===== config.mk =====
export PLATFORM = asap7
export DESIGN_NAME = adc_reader_flat
export DESIGN_NICKNAME = d
export VERILOG_FILES = /design/src/rtl/adc_reader_if.sv /design/src/rtl/adc_reader.sv /design/src/flat_wrapper.sv
export SDC_FILE = /design/constraint.sdc
export NUM_CORES = 1
export LEC_CHECK = 0
export BUFFER_PORTS_ARGS = -buffer_cell BUFx2_ASAP7_75t_R
export CORE_ASPECT_RATIO = 1.25
export CORE_MARGIN = 1.5
export CORE_UTILIZATION = 55
export CORNER = TC
export DETAILED_ROUTE_END_ITERATION = 10
export PLACE_DENSITY = 0.78
export SLEW_MARGIN = 40
export SYNTH_ARGS = -nofsm -noshare
export SYNTH_HDL_FRONTEND = slang
export SYNTH_SLANG_ARGS = --single-unit

===== constraint.sdc =====
# times in ps, capacitances in fF
create_clock -name clk -period 940 [get_ports clk]
set_input_delay 0 -clock clk [delete_from_list [all_inputs] [get_ports clk]]
set_output_delay 0 -clock clk [all_outputs]
set_load 2 [all_outputs]

===== src/rtl/adc_reader_if.sv =====
// Pin and user-side signal bundle for the parallel ADC read controller.
interface adc_reader_if;
    logic       start;
    logic       auto_en;
    logic       adc_intn;
    logic [7:0] adc_d;
    logic       adc_csn;
    logic       adc_wrn;
    logic       adc_rdn;
    logic [7:0] data_out;
    logic       data_valid;
    logic       busy;
    logic       timeout_err;
    logic [7:0] led_out;

    // Board/user side: drives requests and the ADC pins, observes results.
    modport master (
        output start, auto_en, adc_intn, adc_d,
        input  adc_csn, adc_wrn, adc_rdn, data_out, data_valid, busy, timeout_err, led_out
    );

    // Controller side.
    modport slave (
        input  start, auto_en, adc_intn, adc_d,
        output adc_csn, adc_wrn, adc_rdn, data_out, data_valid, busy, timeout_err, led_out
    );
endinterface


===== src/rtl/adc_reader.sv =====
// ADC0804-style read controller: start conversion, wait for INTR_n, read the
// data bus and present the sample with a one-cycle valid strobe.
module adc_reader #(
    parameter int unsigned WR_CYC      = 4,
    parameter int unsigned RD_CYC      = 4,
    parameter int unsigned TIMEOUT_CYC = 2000,
    parameter int unsigned PERIOD_CYC  = 5000
) (
    input  logic         clk,
    input  logic         rst,
    adc_reader_if.slave  bus
);

    localparam int unsigned CNT_MAX = (TIMEOUT_CYC > WR_CYC)
                                    ? ((TIMEOUT_CYC > RD_CYC) ? TIMEOUT_CYC : RD_CYC)
                                    : ((WR_CYC > RD_CYC) ? WR_CYC : RD_CYC);
    localparam int unsigned CNT_W   = $clog2(CNT_MAX + 1);
    localparam int unsigned PER_W   = $clog2(PERIOD_CYC + 1);

    typedef enum logic [2:0] {
        S_IDLE = 3'd0,
        S_WR   = 3'd1,
        S_WAIT = 3'd2,
        S_RD   = 3'd3,
        S_DONE = 3'd4
    } state_t;

    state_t             state_q, state_d;
    logic [CNT_W-1:0]   cnt_q, cnt_d;
    logic [PER_W-1:0]   per_q, per_d;
    logic               sync1_q, sync1_d;
    logic               sync2_q, sync2_d;
    logic               csn_q, csn_d;
    logic               wrn_q, wrn_d;
    logic               rdn_q, rdn_d;
    logic               busy_q, busy_d;
    logic [7:0]         data_q, data_d;
    logic               valid_q, valid_d;
    logic               terr_q, terr_d;
    logic [7:0]         led_q, led_d;
    logic               tick_c;
    logic               int_s;

    assign int_s = sync2_q;

    // Synchronizer and period counter next values; tick fires on the wrap.
    always_comb begin
        sync1_d = bus.adc_intn;
        sync2_d = sync1_q;
        tick_c  = bus.auto_en && (per_q == PER_W'(PERIOD_CYC - 1));
        per_d   = '0;
        if (bus.auto_en) begin
            per_d = tick_c ? '0 : per_q + PER_W'(1);
        end
    end

    // FSM state register and shared phase counter.
    always_ff @(posedge clk or posedge rst) begin
        if (rst) begin
            state_q <= S_IDLE;
            cnt_q   <= '0;
        end else begin
            state_q <= state_d;
            cnt_q   <= cnt_d;
        end
    end

    // Next-state logic; one conversion per IDLE exit even if start and tick coincide.
    always_comb begin
        state_d = state_q;
        cnt_d   = cnt_q;
        case (state_q)
            S_IDLE: begin
                cnt_d = '0;
                if (bus.start || tick_c) state_d = S_WR;
            end
            S_WR: begin
                if (cnt_q == CNT_W'(WR_CYC - 1)) begin
                    state_d = S_WAIT;
                    cnt_d   = '0;
                end else begin
                    cnt_d = cnt_q + CNT_W'(1);
                end
            end
            S_WAIT: begin
                if (!int_s) begin
                    state_d = S_RD;
                    cnt_d   = '0;
                end else if (cnt_q == CNT_W'(TIMEOUT_CYC - 1)) begin
                    state_d = S_IDLE;
                    cnt_d   = '0;
                end else begin
                    cnt_d = cnt_q + CNT_W'(1);
                end
            end
            S_RD: begin
                if (cnt_q == CNT_W'(RD_CYC - 1)) begin
                    state_d = S_DONE;
                    cnt_d   = '0;
                end else begin
                    cnt_d = cnt_q + CNT_W'(1);
                end
            end
            S_DONE: begin
                state_d = S_IDLE;
            end
            default: begin
                state_d = S_IDLE;
                cnt_d   = '0;
            end
        endcase
    end

    // Output values for the next cycle, decoded from the upcoming state so pins are glitch-free.
    always_comb begin
        csn_d   = !((state_d == S_WR) || (state_d == S_RD));
        wrn_d   = (state_d != S_WR);
        rdn_d   = (state_d != S_RD);
        busy_d  = (state_d != S_IDLE);
        data_d  = data_q;
        valid_d = 1'b0;
        terr_d  = terr_q;
        if ((state_q == S_RD) && (state_d == S_DONE)) begin
            data_d  = bus.adc_d;
            valid_d = 1'b1;
        end
        if ((state_q == S_WAIT) && (state_d == S_IDLE)) begin
            terr_d = 1'b1;
        end
        led_d = data_d;
    end

    // Registered outputs, synchronizer and period counter.
    always_ff @(posedge clk or posedge rst) begin
        if (rst) begin
            per_q   <= '0;
            sync1_q <= 1'b1;
            sync2_q <= 1'b1;
            csn_q   <= 1'b1;
            wrn_q   <= 1'b1;
            rdn_q   <= 1'b1;
            busy_q  <= 1'b0;
            data_q  <= '0;
            valid_q <= 1'b0;
            terr_q  <= 1'b0;
            led_q   <= '0;
        end else begin
            per_q   <= per_d;
            sync1_q <= sync1_d;
            sync2_q <= sync2_d;
            csn_q   <= csn_d;
            wrn_q   <= wrn_d;
            rdn_q   <= rdn_d;
            busy_q  <= busy_d;
            data_q  <= data_d;
            valid_q <= valid_d;
            terr_q  <= terr_d;
            led_q   <= led_d;
        end
    end

    assign bus.adc_csn     = csn_q;
    assign bus.adc_wrn     = wrn_q;
    assign bus.adc_rdn     = rdn_q;
    assign bus.busy        = busy_q;
    assign bus.data_out    = data_q;
    assign bus.data_valid  = valid_q;
    assign bus.timeout_err = terr_q;
    assign bus.led_out     = led_q;

endmodule

===== src/flat_wrapper.sv =====
// flat-port wrapper written by rule: the top's interface ports become plain ports
module adc_reader_flat 
#(
    parameter int unsigned WR_CYC      = 4,
    parameter int unsigned RD_CYC      = 4,
    parameter int unsigned TIMEOUT_CYC = 2000,
    parameter int unsigned PERIOD_CYC  = 5000
)
  (clk, rst, bus_start, bus_auto_en, bus_adc_intn, bus_adc_d, bus_adc_csn, bus_adc_wrn, bus_adc_rdn, bus_data_out, bus_data_valid, bus_busy, bus_timeout_err, bus_led_out);
  adc_reader_if bus_i ();
  input  logic clk;
  input  logic rst;
  input wire logic [$bits(bus_i.start)-1:0] bus_start;
  input wire logic [$bits(bus_i.auto_en)-1:0] bus_auto_en;
  input wire logic [$bits(bus_i.adc_intn)-1:0] bus_adc_intn;
  input wire logic [$bits(bus_i.adc_d)-1:0] bus_adc_d;
  output wire logic [$bits(bus_i.adc_csn)-1:0] bus_adc_csn;
  output wire logic [$bits(bus_i.adc_wrn)-1:0] bus_adc_wrn;
  output wire logic [$bits(bus_i.adc_rdn)-1:0] bus_adc_rdn;
  output wire logic [$bits(bus_i.data_out)-1:0] bus_data_out;
  output wire logic [$bits(bus_i.data_valid)-1:0] bus_data_valid;
  output wire logic [$bits(bus_i.busy)-1:0] bus_busy;
  output wire logic [$bits(bus_i.timeout_err)-1:0] bus_timeout_err;
  output wire logic [$bits(bus_i.led_out)-1:0] bus_led_out;
  assign bus_i.start = bus_start;
  assign bus_i.auto_en = bus_auto_en;
  assign bus_i.adc_intn = bus_adc_intn;
  assign bus_i.adc_d = bus_adc_d;
  assign bus_adc_csn = bus_i.adc_csn;
  assign bus_adc_wrn = bus_i.adc_wrn;
  assign bus_adc_rdn = bus_i.adc_rdn;
  assign bus_data_out = bus_i.data_out;
  assign bus_data_valid = bus_i.data_valid;
  assign bus_busy = bus_i.busy;
  assign bus_timeout_err = bus_i.timeout_err;
  assign bus_led_out = bus_i.led_out;
  adc_reader #(.WR_CYC(WR_CYC), .RD_CYC(RD_CYC), .TIMEOUT_CYC(TIMEOUT_CYC), .PERIOD_CYC(PERIOD_CYC)) u_core (.clk(clk), .rst(rst), .bus(bus_i));
endmodule

Yosys cells after proc, flatten, opt, wreduce, memory -nomap -nowiden
Index checks and enable logic that the tools add are counted.
{"block": "op_classes", "addsub": 2, "eq_ne": 12, "mux": 13, "n_reduce_logical": 10}
{"op": "two-way mux 11 bit", "n": 3}
{"op": "case mux 11 bit (3 select lines)", "n": 1}
{"op": "two-way mux 13 bit", "n": 2}
{"op": "two-way mux 3 bit", "n": 5}
{"op": "adder 13 x 1 -> 13 bit (second input constant)", "n": 1}
{"op": "equality test 13 bit (second input constant)", "n": 1}
{"op": "case mux 3 bit (4 select lines)", "n": 1}
{"op": "adder 11 x 1 -> 11 bit (second input constant)", "n": 1}
{"op": "equality test 11 bit (second input constant)", "n": 1}
{"op": "equality test 11 x 2 -> 1 bit (second input constant)", "n": 1}
{"op": "equality test 3 x 2 -> 1 bit (second input constant)", "n": 3}
{"op": "equality test 3 x 1 -> 1 bit (second input constant)", "n": 2}
{"op": "equality test 3 bit (second input constant)", "n": 2}
{"op": "zero test 3 bit", "n": 2}
{"op": "logical AND 1 bit", "n": 3}
{"op": "!= test 3 x 1 -> 1 bit (second input constant)", "n": 1}
{"op": "!= test 3 x 2 -> 1 bit (second input constant)", "n": 1}
{"op": "nonzero test 3 bit", "n": 1}
{"op": "logical OR 1 bit", "n": 2}
{"op": "OR reduction 2 bit", "n": 1}
{"op": "zero test 1 bit", "n": 1}
{"op": "two-way mux 1 bit", "n": 1}
{"block": "totals", "regBits": 43, "input_bits": 13, "out_inout_bits": 22, "wordCells": 49}

Logic depth before layout (Yosys ltp)
Gate-level depths: netlist of run 1.
{"block": "logic_depth", "depth_word": 8, "depth_mapped": 8, "ltp_nobuf": 6}

Worst setup path after synthesis of run 1
Ideal clock, no wire load.
{"block": "synth_timing", "path_kind": "reg2reg", "startpoint": "register u_core.per_q[3]", "endpoint": "register u_core.per_q[11]", "setup_ps": 18.7, "t_arrival_ps": 292.6, "t_required_ps": 921.3, "path_slack_ps": 628.7, "path_stages_with_launch": 6, "n_path_buf": 0, "period_less_slack_ps": 311.3, "cell_sequence": "DFFASRHQNx1 > OR5x1 > OR4x1 > OR4x1 > XOR2x2 > AND2x2"}
{"block": "synth_via", "elab_chain_cells": 4, "word_cells_on_any_way": 5, "cone_classes": "add/sub: 1; eq/ne: 1; mux: 2; reduce/logical: 1"}
{"element": "start, declared", "line_no": "adc_reader.sv:30", "rtl": "logic [PER_W-1:0] per_q, per_d;"}
{"element": "start signal, assigned", "line_no": "adc_reader.sv:148", "rtl": "per_q <= per_d;"}
{"element": "parallel branches: the longest is 2 deep, another holds adder 13 x 1 -> 13 bit"}
{"element": "two-way mux 13 bit (*)", "line_no": "adc_reader.sv:53", "rtl": "per_d = tick_c ? '0 : per_q + PER_W'(1);"}
{"element": "two-way mux 13 bit (*)", "line_no": "adc_reader.sv:52", "rtl": "if (bus.auto_en) begin"}
{"element": "net u_core.per_d[11]", "line_no": "adc_reader.sv:30"}
Mark *: on every way through the listed nets, which the timed path passes.
A chain may end at the register's enable or synchronous reset.

Final worst setup path of run 1
Same ends and word-level chain as after synthesis.

==> results of run 1 <==
[sequential cells by signal, summed over array words and instances, names as in the netlist]
register                count
u_core.per_q               13
u_core.cnt_q               11
u_core.bus.data_out         8
u_core.state_q              3
u_core.bus.adc_csn          1
u_core.bus.adc_rdn          1
u_core.bus.adc_wrn          1
u_core.bus.busy             1
u_core.bus.timeout_err      1
u_core.int_s                1
u_core.sync1_q              1
[metrics by stage]
step	setup WS [ps]	hold slack (ps)	std cells	power (mW)
after floorplan	629	-10.4	243	0.127
after global placement	622	5.85	323	0.137
after detailed placement	619	5.79	323	0.138
after CTS	611	2.15	366	0.176
after global routing	603	1.33	366	0.182
final	609	3.09	366	0.175
[power groups by stage]
| stage | clock network, mW | registers, mW | logic (mW) |
|---|---|---|---|
| after floorplan | 0 | 0.0624 | 0.0647 |
| after global placement | 0 | 0.0629 | 0.0742 |
| after detailed placement | 0 | 0.0631 | 0.0749 |
| after CTS | 0.0315 | 0.0615 | 0.0827 |
| after global routing | 0.0329 | 0.0621 | 0.0869 |
| final | 0.0308 | 0.0615 | 0.0826 |
[routing by layer]
metal  track usage (%)  part of all wire (%)  vias to the layer above  routed length (um)
M7                   0                     0                        -                   0
M6                   0                     0                        0                   0
M5                2.00                   3.7                        0                  19
M4                1.97                   8.3                       26                  43
M3                13.7                    54                      119                 280
M2                12.2                    34                     1135                 174
M1                   -                     -                      816                   -
[repair_timing]
| action | CTS | global route |
|---|---|---|
| hold buffers | 35 | 0 |
| endpoints found under the setup margin | 0 | 0 |
| endpoints found under the hold margin | 62 | 0 |
[critical path, delay by kind of cell, from the launching register on]
| kind | cells | cell delay [ps] |
|---|---|---|
| and+or+nand+nor | 4 | 196 |
| DFF | 1 | 79 |
| xor gates and xnor gates | 1 | 39 |
[cell type report]
class                      count  area share (%)
multi-input combinational    119            30.8
sequential                    42            41.5
tap                           60            4.56
tie                           42            4.79
timing repair buffer          70            13.3
clock buffer                   8            2.13
inverter                      25            2.85
[cell usage in the layout (no fill, tap or decap)]
master / n
BUFx2: 75
TIEHIx1: 42
OA211x2: 1
INVx1: 25
BUFx3: 1
AND3x2: 1
DFFASRHQNx1: 42
OR4x1: 5
AO21x1: 12
NAND2x1: 17
AND2x2: 11
NOR2x1: 4
OR5x1: 4
OAI21x1: 8
XNOR2x2: 3
AND5x1: 1
XOR2x2: 6
OA21x2: 10
AND4x1: 1
AND3x1: 19
BUFx8: 1
BUFx10: 1
OR3x1: 7
AOI211x1: 1
OR2x2: 8
[how the worst max path moves through the flow]
stage / to / cells after the start / start / slack, ps
after floorplan: u_core.per_q[11]$_DFF_PP0_ / 5 / u_core.per_q[3]$_DFF_PP0_ / 629
after global placement: u_core.per_q[11]$_DFF_PP0_ / 5 / u_core.per_q[3]$_DFF_PP0_ / 622
after detailed placement: u_core.cnt_q[9]$_DFFE_PP0N_ / 5 / u_core.cnt_q[8]$_DFFE_PP0N_ / 619
after CTS: u_core.per_q[11]$_DFF_PP0_ / 5 / u_core.per_q[3]$_DFF_PP0_ / 611
after global routing: u_core.per_q[11]$_DFF_PP0_ / 5 / u_core.per_q[3]$_DFF_PP0_ / 603
final: u_core.per_q[11]$_DFF_PP0_ / 5 / u_core.per_q[3]$_DFF_PP0_ / 609
[kinds of logic (layout without fill, tap and decap cells)]
| kind of cell | Yosys count | in the layout | synth area share (%) |
|---|---|---|---|
| AO/OA/AOI/OAI | 32 | 32 | 11.0 |
| XOR/XNOR | 9 | 9 | 4.81 |
| buffers and inverters | 40 | 103 | 7.39 |
| flip-flops | 42 | 42 | 53.1 |
| other | 1 | 42 | 0.146 |
| AND/OR/NAND/NOR | 78 | 78 | 23.6 |
==> results.py, run 1 <==
metrics = {
    "timing": {
        "timing.fmax_mhz": 3020,
        "fin_skew_ps": 6.36,
        "tns_ps": 0,
        "rsz0062_at_grt": "no",
        "period_minus_slack_ps": 331,
        "hold_viol": 0,
        "finalMaxSlewViolations": 0,
        "worst_slew_pin_slew_ps": 128,
        "slew_headroom_pct": 60.0,
        "finalSetupViolations": 0,
        "fin_crit_sh_pct": 35.2,
    },
    "power": {
        "p_sw_mw": 0.0634,
        "powerDensity_nw_per_um2": 4560,
        "pwr-share-clk_pct": 17.6,
        "peakVddDrop_mv": 0.930,
        "swShare_pct": 36.2,
        "power.leakage_nw": 25.1,
        "power_frac_comb_pct": 47.2,
        "p_int_mw": 0.112,
        "seqPwrFrac_pct": 35.2,
    },
    "setup_path": {
        "cp_common_cell": "OR4x1",
        "cp_max_fo": 5,
        "critical_path_class": "flip-flop to flip-flop",
        "reg2reg_from": "u_core.per_q[3]$_DFF_PP0_",
        "reg2reg_to": "u_core.per_q[11]$_DFF_PP0_",
        "reg2reg_depth": 5,
        "worstPathRequired_ps": 978,
        "cp_cell_sequence": "OR5x1, OR4x1, OR4x1, XOR2x2, AND2x2",
        "arrival_ps": 369,
        "max_stage_delay_ps": 79,
        "cp_slowest_cell": "DFFASRHQNx1",
        "worstSetupStartpointType": "flip-flop",
        "critPathCaptureType": "flip-flop",
        "reg2reg_slack_ps": 609,
    },
    "layout": {
        "seqCellArea_sq_um": 15.9,
        "nFillCells": 259,
        "stdcell_area_sq_um": 38.3,
        "n_antenna_cell": 0,
        "layout-drive-gt1-share_pct": 38.6,
        "finalNetCount": 318,
        "multi_input_area_sq_um": 11.8,
        "finalCoreUtilization_pct": 71.9,
        "area_delta_synth_final_pct": 27.9,
    },
    "worst_hold_path": {
        "hold-path-endpoint": "u_core.state_q[0]$_DFF_PP0_",
        "hp-class": "input pin to flip-flop",
        "holdPathStages": 5,
        "hp-start": "bus_start",
    },
    "clock_tree": {
        "cts_tree": "done",
        "clk_latency_ps": 55,
        "cts_resized": 0,
        "cts_made_buffers": 5,
        "clk_path_buf_depth": 2,
        "clockRootBuffer": "BUFx2",
        "cts_htree_levels": 2,
        "clock_sinks": 42,
        "clk_pin_slew_ps": 37,
        "cts_setup_buffers": 0,
    },
    "routing": {
        "drt_iter0_drc": 68,
        "routedWlPerCell_um": 1.41,
        "drcViolationCount": 0,
        "wl_um": 516,
        "drt_pass1_iterations": 2,
        "ant_nets": 0,
        "via_per_inst": 5.73,
        "vias": 2096,
    },
    "grt": {
        "grt_use_total_pct": 6.16,
        "grt_max_degree": 43,
        "grt_pass1_vias": 2054,
        "gr-total-overflow": 0,
        "grt_pass1_wl_um": 851,
    },
    "placed_design": {
        "place_area_sq_um": 35.0,
        "dpl.hpwl_um": 360,
        "portBuffers": 34,
        "gp_congestion": 0.544,
    },
    "logic_synthesis": {
        "yosysUniqueCellTypes": 23,
        "ys_async_sr_fraction_pct": 100,
        "synth_flop_cell": "DFFASRHQNx1",
        "synth-seq-area-share_pct": 53.1,
        "netlist_area_sq_um": 30.0,
        "synth_commonest_cells": "DFFASRHQNx1, INVx1, AND3x1",
        "yosysTopAreaCellShare_pct": 53.1,
        "synth.area.top_cells": "DFFASRHQNx1, AND3x1, NAND2x1",
        "avgSynthCellArea_sq_um": 0.148,
        "yosys_warnings": 1,
        "ys_ff_latch": 42,
        "syn_inst": 202,
        "yosys.area.top_type": "DFFASRHQNx1",
        "synth_most_common_cell": "DFFASRHQNx1",
    },
    "outcome": {
        "outcome": "finished clean",
    },
    "floorplanning": {
        "die-area_sq_um": 108,
        "die_w_um": 9.60,
        "die_y_um": 11.3,
        "core.rowCount": 30,
        "coreArea_sq_um": 53.4,
        "ioPinCount": 35,
        "initial_utilization_pct": 56.2,
    },
    "flow_run": {
        "drv_cap": 0,
    },
}
(Power assumes the default switching activity.)
==> run 2, diff against run 1 <==
ABC_AREA = 1   (was default)
PLACE_DENSITY = 0.77   (was 0.78)
clock period = 310 ps   (was 940 ps; I/O delays follow)
==> results.py, run 2 <==
metrics = {
    "clock_tree": {
        "cts_tree": "done",
        "clk_path_buf_depth": 2,
        "clockRootBuffer": "BUFx2",
        "cts_made_buffers": 5,
        "cts_hold_buf": 34,
        "cts_htree_levels": 2,
        "clock_sinks": 42,
        "cts_resized": 0,
        "clk_latency_ps": 55,
        "clk_pin_slew_ps": 40,
        "cts_setup_buffers": 0,
    },
    "logic_synthesis": {
        "yosysTopAreaCellShare_pct": 46.9,
        "syn_inst": 244,
        "yosysUniqueCellTypes": 31,
        "synth-seq-area-share_pct": 46.9,
        "ys_async_sr_fraction_pct": 100,
        "synth_most_common_cell": "INVx1",
        "synth.area.top_cells": "DFFASRHQNx1, NAND2x1, NOR2x1",
        "synth_flop_cell": "DFFASRHQNx1",
        "avgSynthCellArea_sq_um": 0.139,
        "ys_ff_latch": 42,
        "yosys_warnings": 1,
        "yosys.area.top_type": "DFFASRHQNx1",
        "netlist_area_sq_um": 34.0,
        "synth_commonest_cells": "INVx1, DFFASRHQNx1, NAND2x1",
    },
    "layout": {
        "area_delta_synth_final_pct": 26.1,
        "layout_commonest_cell": "BUFx2",
        "largest_reg_flops": 13,
        "top_register": "u_core.per_q",
        "n_antenna_cell": 0,
        "layout-drive-gt1-share_pct": 32.8,
        "finalNetCount": 366,
        "final_cell_mix": "BUFx2, INVx1, DFFASRHQNx1, TIEHIx1, NAND2x1",
    },
    "routing": {
        "vias": 2311,
        "drt_iter0_drc": 27,
        "wl_um": 579,
        "ant_nets": 0,
        "drt_pass1_iterations": 3,
        "drcViolationCount": 0,
        "routedWlPerCell_um": 1.39,
        "via_per_inst": 5.53,
    },
    "timing": {
        "tns_ps": 0,
        "finalSetupViolations": 0,
        "hold_viol": 0,
        "fin_crit_sh_pct": 95.1,
        "setup_slack_ps": 15.1,
        "timing.fmax_mhz": 3390,
        "slew_headroom_pct": 46.6,
        "period_minus_slack_ps": 295,
        "finalMaxSlewViolations": 0,
        "fin_skew_ps": 5.46,
        "timing.hold.ws_ps": 3.29,
        "worst_slew_pin_slew_ps": 171,
        "rsz0062_at_grt": "no",
    },
    "grt": {
        "grt_max_degree": 19,
        "grt_pass1_vias": 2267,
        "grt_use_total_pct": 6.52,
        "gr-total-overflow": 0,
        "grt_pass1_wl_mm": 1.00,
    },
    "placed_design": {
        "gp_congestion": 0.568,
        "dpl.hpwl_um": 435,
        "portBuffers": 34,
        "dp_slack_ps": 31.4,
    },
    "flow_run": {
        "drv_cap": 0,
    },
    "setup_path": {
        "cp_max_fo": 18,
        "critical_path_class": "flip-flop to flip-flop",
        "arrival_ps": 335,
        "worstPathRequired_ps": 350,
        "critPathCaptureType": "flip-flop",
        "worstSetupStartpointType": "flip-flop",
    },
    "worst_hold_path": {
        "hp-class": "input pin to flip-flop",
    },
    "power": {
        "powerDensity_nw_per_um2": 13900,
        "peakVddDrop_mv": 3.20,
        "power.leakage_nw": 28.0,
    },
    "floorplanning": {
        "die-area_sq_um": 118,
        "die_y_um": 11.8,
        "die_w_um": 10.0,
        "core.rowCount": 32,
        "coreArea_sq_um": 60.2,
        "initial_utilization_pct": 56.4,
        "ioPinCount": 35,
    },
    "outcome": {
        "outcome": "finished clean",
    },
}
==> run 2: changes by cell type after synthesis, moves of 4 or more <==
cell,before,now
NOR2x1,4,23
NAND2x1,17,36
AO21x1,12,5
INVx1,25,43
XOR2x2,6,2
BUFx2,13,9
AND3x1,19,12
OAI21x1,8,12
OR2x2,8,0
OR4x1,5,0
AOI21x1,0,6
OR5x1,4,0
OR3x1,7,1
NAND3x1,0,7
==> run 2: layer usage <==
layer  global-route usage, %  wire [um]
M2                      12.5        193
M3                      15.3        336
M4                      1.72         30
M5                      1.84         18
M6                         0          0
M7                         0          0
==> run 2: worst paths after layout <==
kind / startpoint / to / slack (ps) / depth (start not counted)
worst max-delay path: u_core.state_q[1]$_DFF_PP0_ / u_core.bus.data_out[4]$_DFFE_PP0P_ / 15 / 7
worst min-delay path: bus_start / u_core.bus.adc_csn$_DFF_PP1_ / 3 / 6
worst max register to register: u_core.state_q[1]$_DFF_PP0_ / u_core.bus.data_out[4]$_DFFE_PP0P_ / 15 / 7
worst min register to register: u_core.sync1_q$_DFF_PP1_ / u_core.int_s$_DFF_PP1_ / 41 / 1
max in group asynchronous: rst / u_core.per_q[3]$_DFF_PP0_ / 199 / 5
min in group asynchronous: rst / u_core.bus.data_out[6]$_DFFE_PP0P_ / 12 / 4
==> run 2: critical path, cell delays in order, from the launching register on <==
cell and delay, ps:
DFFASRHQNx1 75, INVx1 25, AND3x1 36, AND4x1 39
NAND2x2 33, NAND2x1 22, OA21x2 24, BUFx2 18
==> run 2: cell families after synthesis <==
logic type | count (synthesis) | synth area share (%)
buffers and inverters | 59 | 9.31
flip-flops | 42 | 46.9
other | 1 | 0.129
XOR/XNOR | 3 | 1.46
AND/OR/NAND/NOR | 101 | 29.7
AO/OA/AOI/OAI | 38 | 12.5
==> run 2: area by class of cell <==
type | count | area (sq um)
Multi-Input combinational cell | 142 | 14.8
Sequential cell | 42 | 15.9
Fill cell | 333 | 17.3
Inverter | 48 | 2.25
Clock inverter | 1 | 0.0729
Tap cell | 64 | 1.87
Clock buffer | 7 | 0.773
Tie cell | 42 | 1.84
Timing Repair Buffer | 72 | 5.29
==> run 2: where the power goes <==
group	switching, mW	internal, mW
Clock	0.0526	0.0447
Combinational	0.163	0.133
Sequential	0.0287	0.173
==> run 2: stage by stage <==
step,cell area [sq um],total power [mW],utilization [%],std cells
after floorplan,35.8,0.429,-,285
final,42.9,0.595,71.2,418
after global placement,39.5,0.475,65.6,375
after CTS,42.8,0.597,71.1,417
after global routing,42.9,0.621,71.2,418
after detailed placement,39.5,0.478,65.6,375
==> run 3, diff against run 2 <==
ABC_AREA = default   (was 1)
PLACE_DENSITY = 0.78   (was 0.77)
==> results.py, run 3 (same netlist as run 1, synthesis figures left out) <==
metrics = {
    "power": {
        "power.leakage_nw": 26.5,
        "power_frac_comb_pct": 49.2,
        "swShare_pct": 37.1,
        "p_int_mw": 0.328,
        "seqPwrFrac_pct": 35.7,
        "p_sw_mw": 0.194,
        "p_total_mw": 0.523,
        "powerDensity_nw_per_um2": 13400,
        "peakVddDrop_mv": 2.81,
        "pwr-share-clk_pct": 15.1,
    },
    "clock_tree": {
        "clock_sinks": 42,
        "clockRootBuffer": "BUFx2",
        "cts_resized": 0,
        "cts_made_buffers": 5,
        "cts_tree": "done",
        "clk_path_buf_depth": 2,
        "clk_pin_slew_ps": 39,
        "clk_latency_ps": 54,
        "cts_htree_levels": 2,
    },
    "setup_path": {
        "arrival_ps": 351,
        "worstSetupStartpointType": "flip-flop",
        "critPathCaptureType": "flip-flop",
        "reg2reg_from": "u_core.cnt_q[7]$_DFFE_PP0N_",
        "critical_path_class": "flip-flop to flip-flop",
        "crit_path_start": "u_core.cnt_q[7]$_DFFE_PP0N_",
        "cp_max_fo": 7,
        "worstPathRequired_ps": 360,
    },
    "worst_hold_path": {
        "hp-start": "bus_start",
        "hp-class": "input pin to flip-flop",
    },
    "grt": {
        "grt_pass1_wl_um": 931,
        "grt_use_total_pct": 6.68,
        "grt_max_degree": 19,
        "gr-total-overflow": 0,
        "grt_pass1_vias": 2081,
    },
    "routing": {
        "m3RoutedLength_um": 311,
        "wl_m2_um": 176,
        "routedWlPerCell_um": 1.47,
        "drcViolationCount": 0,
        "drt_pass1_iterations": 2,
        "vias": 2153,
        "wl_m4_um": 37,
        "via_per_inst": 5.74,
        "wl_um": 550,
        "ant_nets": 0,
        "drt_iter0_drc": 49,
    },
    "layout": {
        "layout_commonest_cell": "BUFx2",
        "finalNetCount": 328,
        "n_antenna_cell": 0,
        "nFillCells": 284,
        "largest_reg_flops": 13,
        "final_cell_mix": "BUFx2, DFFASRHQNx1, TIEHIx1, INVx1, AND3x1",
        "area_delta_synth_final_pct": 30.1,
        "layout-drive-gt1-share_pct": 40.3,
        "top_register": "u_core.per_q",
    },
    "timing": {
        "slew_headroom_pct": 54.0,
        "worst_slew_pin_slew_ps": 147,
        "timing.fmax_mhz": 3320,
        "finalMaxSlewViolations": 0,
        "fin_crit_sh_pct": 97.3,
        "period_minus_slack_ps": 302,
        "hold_viol": 0,
        "finalSetupViolations": 0,
        "rsz0062_at_grt": "no",
        "fin_skew_ps": 6.64,
        "tns_ps": 0,
    },
    "floorplanning": {
        "initial_utilization_pct": 56.2,
        "coreArea_sq_um": 53.4,
        "die_w_um": 9.60,
        "die_y_um": 11.3,
        "ioPinCount": 35,
        "die-area_sq_um": 108,
        "core.rowCount": 30,
    },
    "placed_design": {
        "dpl.hpwl_um": 394,
        "portBuffers": 34,
        "gp_congestion": 0.508,
    },
    "outcome": {
        "outcome": "finished clean",
    },
    "flow_run": {
        "drv_cap": 0,
    },
}
[run 3: cell count changes in the layout (fill, tap and decap cells not counted), moves of 5 or more]
cell,previous run,this run
AOI21x1,6,0
NAND2x1,36,17
INVx1,43,25
NAND3x1,7,0
AND3x1,12,19
OR2x2,0,8
OR4x1,0,5
BUFx3,3,11
AO21x1,5,12
NOR2x1,23,4
OR3x1,1,7
[run 3: worst max-delay path, stage by stage (launching register included)]
cell         delay, ps
DFFASRHQNx1         79
OR4x1               44
OR5x1               57
AND3x1              22
OR3x1               40
BUFx3               30
AND2x2              23
[run 3: through the flow]
step	setup slack [ps]	instance area, sq um	instances	utilization [%]	hold WS, ps
detailed placement	13.1	35.8	332	67.0	5.49
finish	8.48	39.0	375	73.1	3.28
global placement	17.7	35.8	332	67.0	5.49
CTS	6.89	38.9	374	73.0	1.73
floorplan	1.27	31.8	243	-	-10.4
global route	2.44	39.0	375	73.1	1.44
[run 3: power groups by stage]
stage	logic, mW	clock network [mW]	registers [mW]
final	0.257	0.0791	0.186
after global routing	0.273	0.0846	0.188
after CTS	0.258	0.0799	0.186
after detailed placement	0.234	0	0.191
after global placement	0.232	0	0.190
after floorplan	0.196	0	0.189
[run 3: layout make-up]
type	count	area (sq um)	share of cell area (%)
flip-flops and latches	42	15.9	40.8
clock inverters	1	0.0729	0.187
clock buffers	6	0.539	1.38
repair buffers	80	5.99	15.4
inverters	25	1.09	2.80
multi-input cells	119	11.8	30.3
tie cells	42	1.84	4.71
well taps	60	1.75	4.48
[run 3: what timing repair did]
| item | in CTS | in global routing |
|---|---|---|
| setup buffers | 0 | 1 |
| hold endpoints to repair | 39 | 0 |
| hold buffers | 35 | 0 |
| endpoints found under the setup margin | 0 | 1 |
[run 3: worst paths after layout]
| kind | endpoint | slack [ps] | cells past startpoint |
|---|---|---|---|
| max | u_core.cnt_q[8]$_DFFE_PP0N_ | 8 | 6 |
| min | u_core.state_q[0]$_DFF_PP0_ | 3 | 5 |
| max reg2reg | u_core.cnt_q[8]$_DFFE_PP0N_ | 8 | 6 |
| min reg2reg | u_core.int_s$_DFF_PP1_ | 45 | 1 |
| max in group asynchronous | u_core.bus.data_out[7]$_DFFE_PP0P_ | 206 | 5 |
| min in group asynchronous | u_core.per_q[11]$_DFF_PP0_ | 4 | 4 |
[run 3: per-layer routing]
layer / vias to the layer above / part of all wire, % / global-route usage (%)
M7: - / 0 / 0
M6: 0 / 0 / 0
M5: 0 / 4.5 / 2.36
M4: 31 / 6.7 / 1.70
M3: 117 / 57 / 15.2
M2: 1170 / 32 / 13.0
M1: 835 / - / -
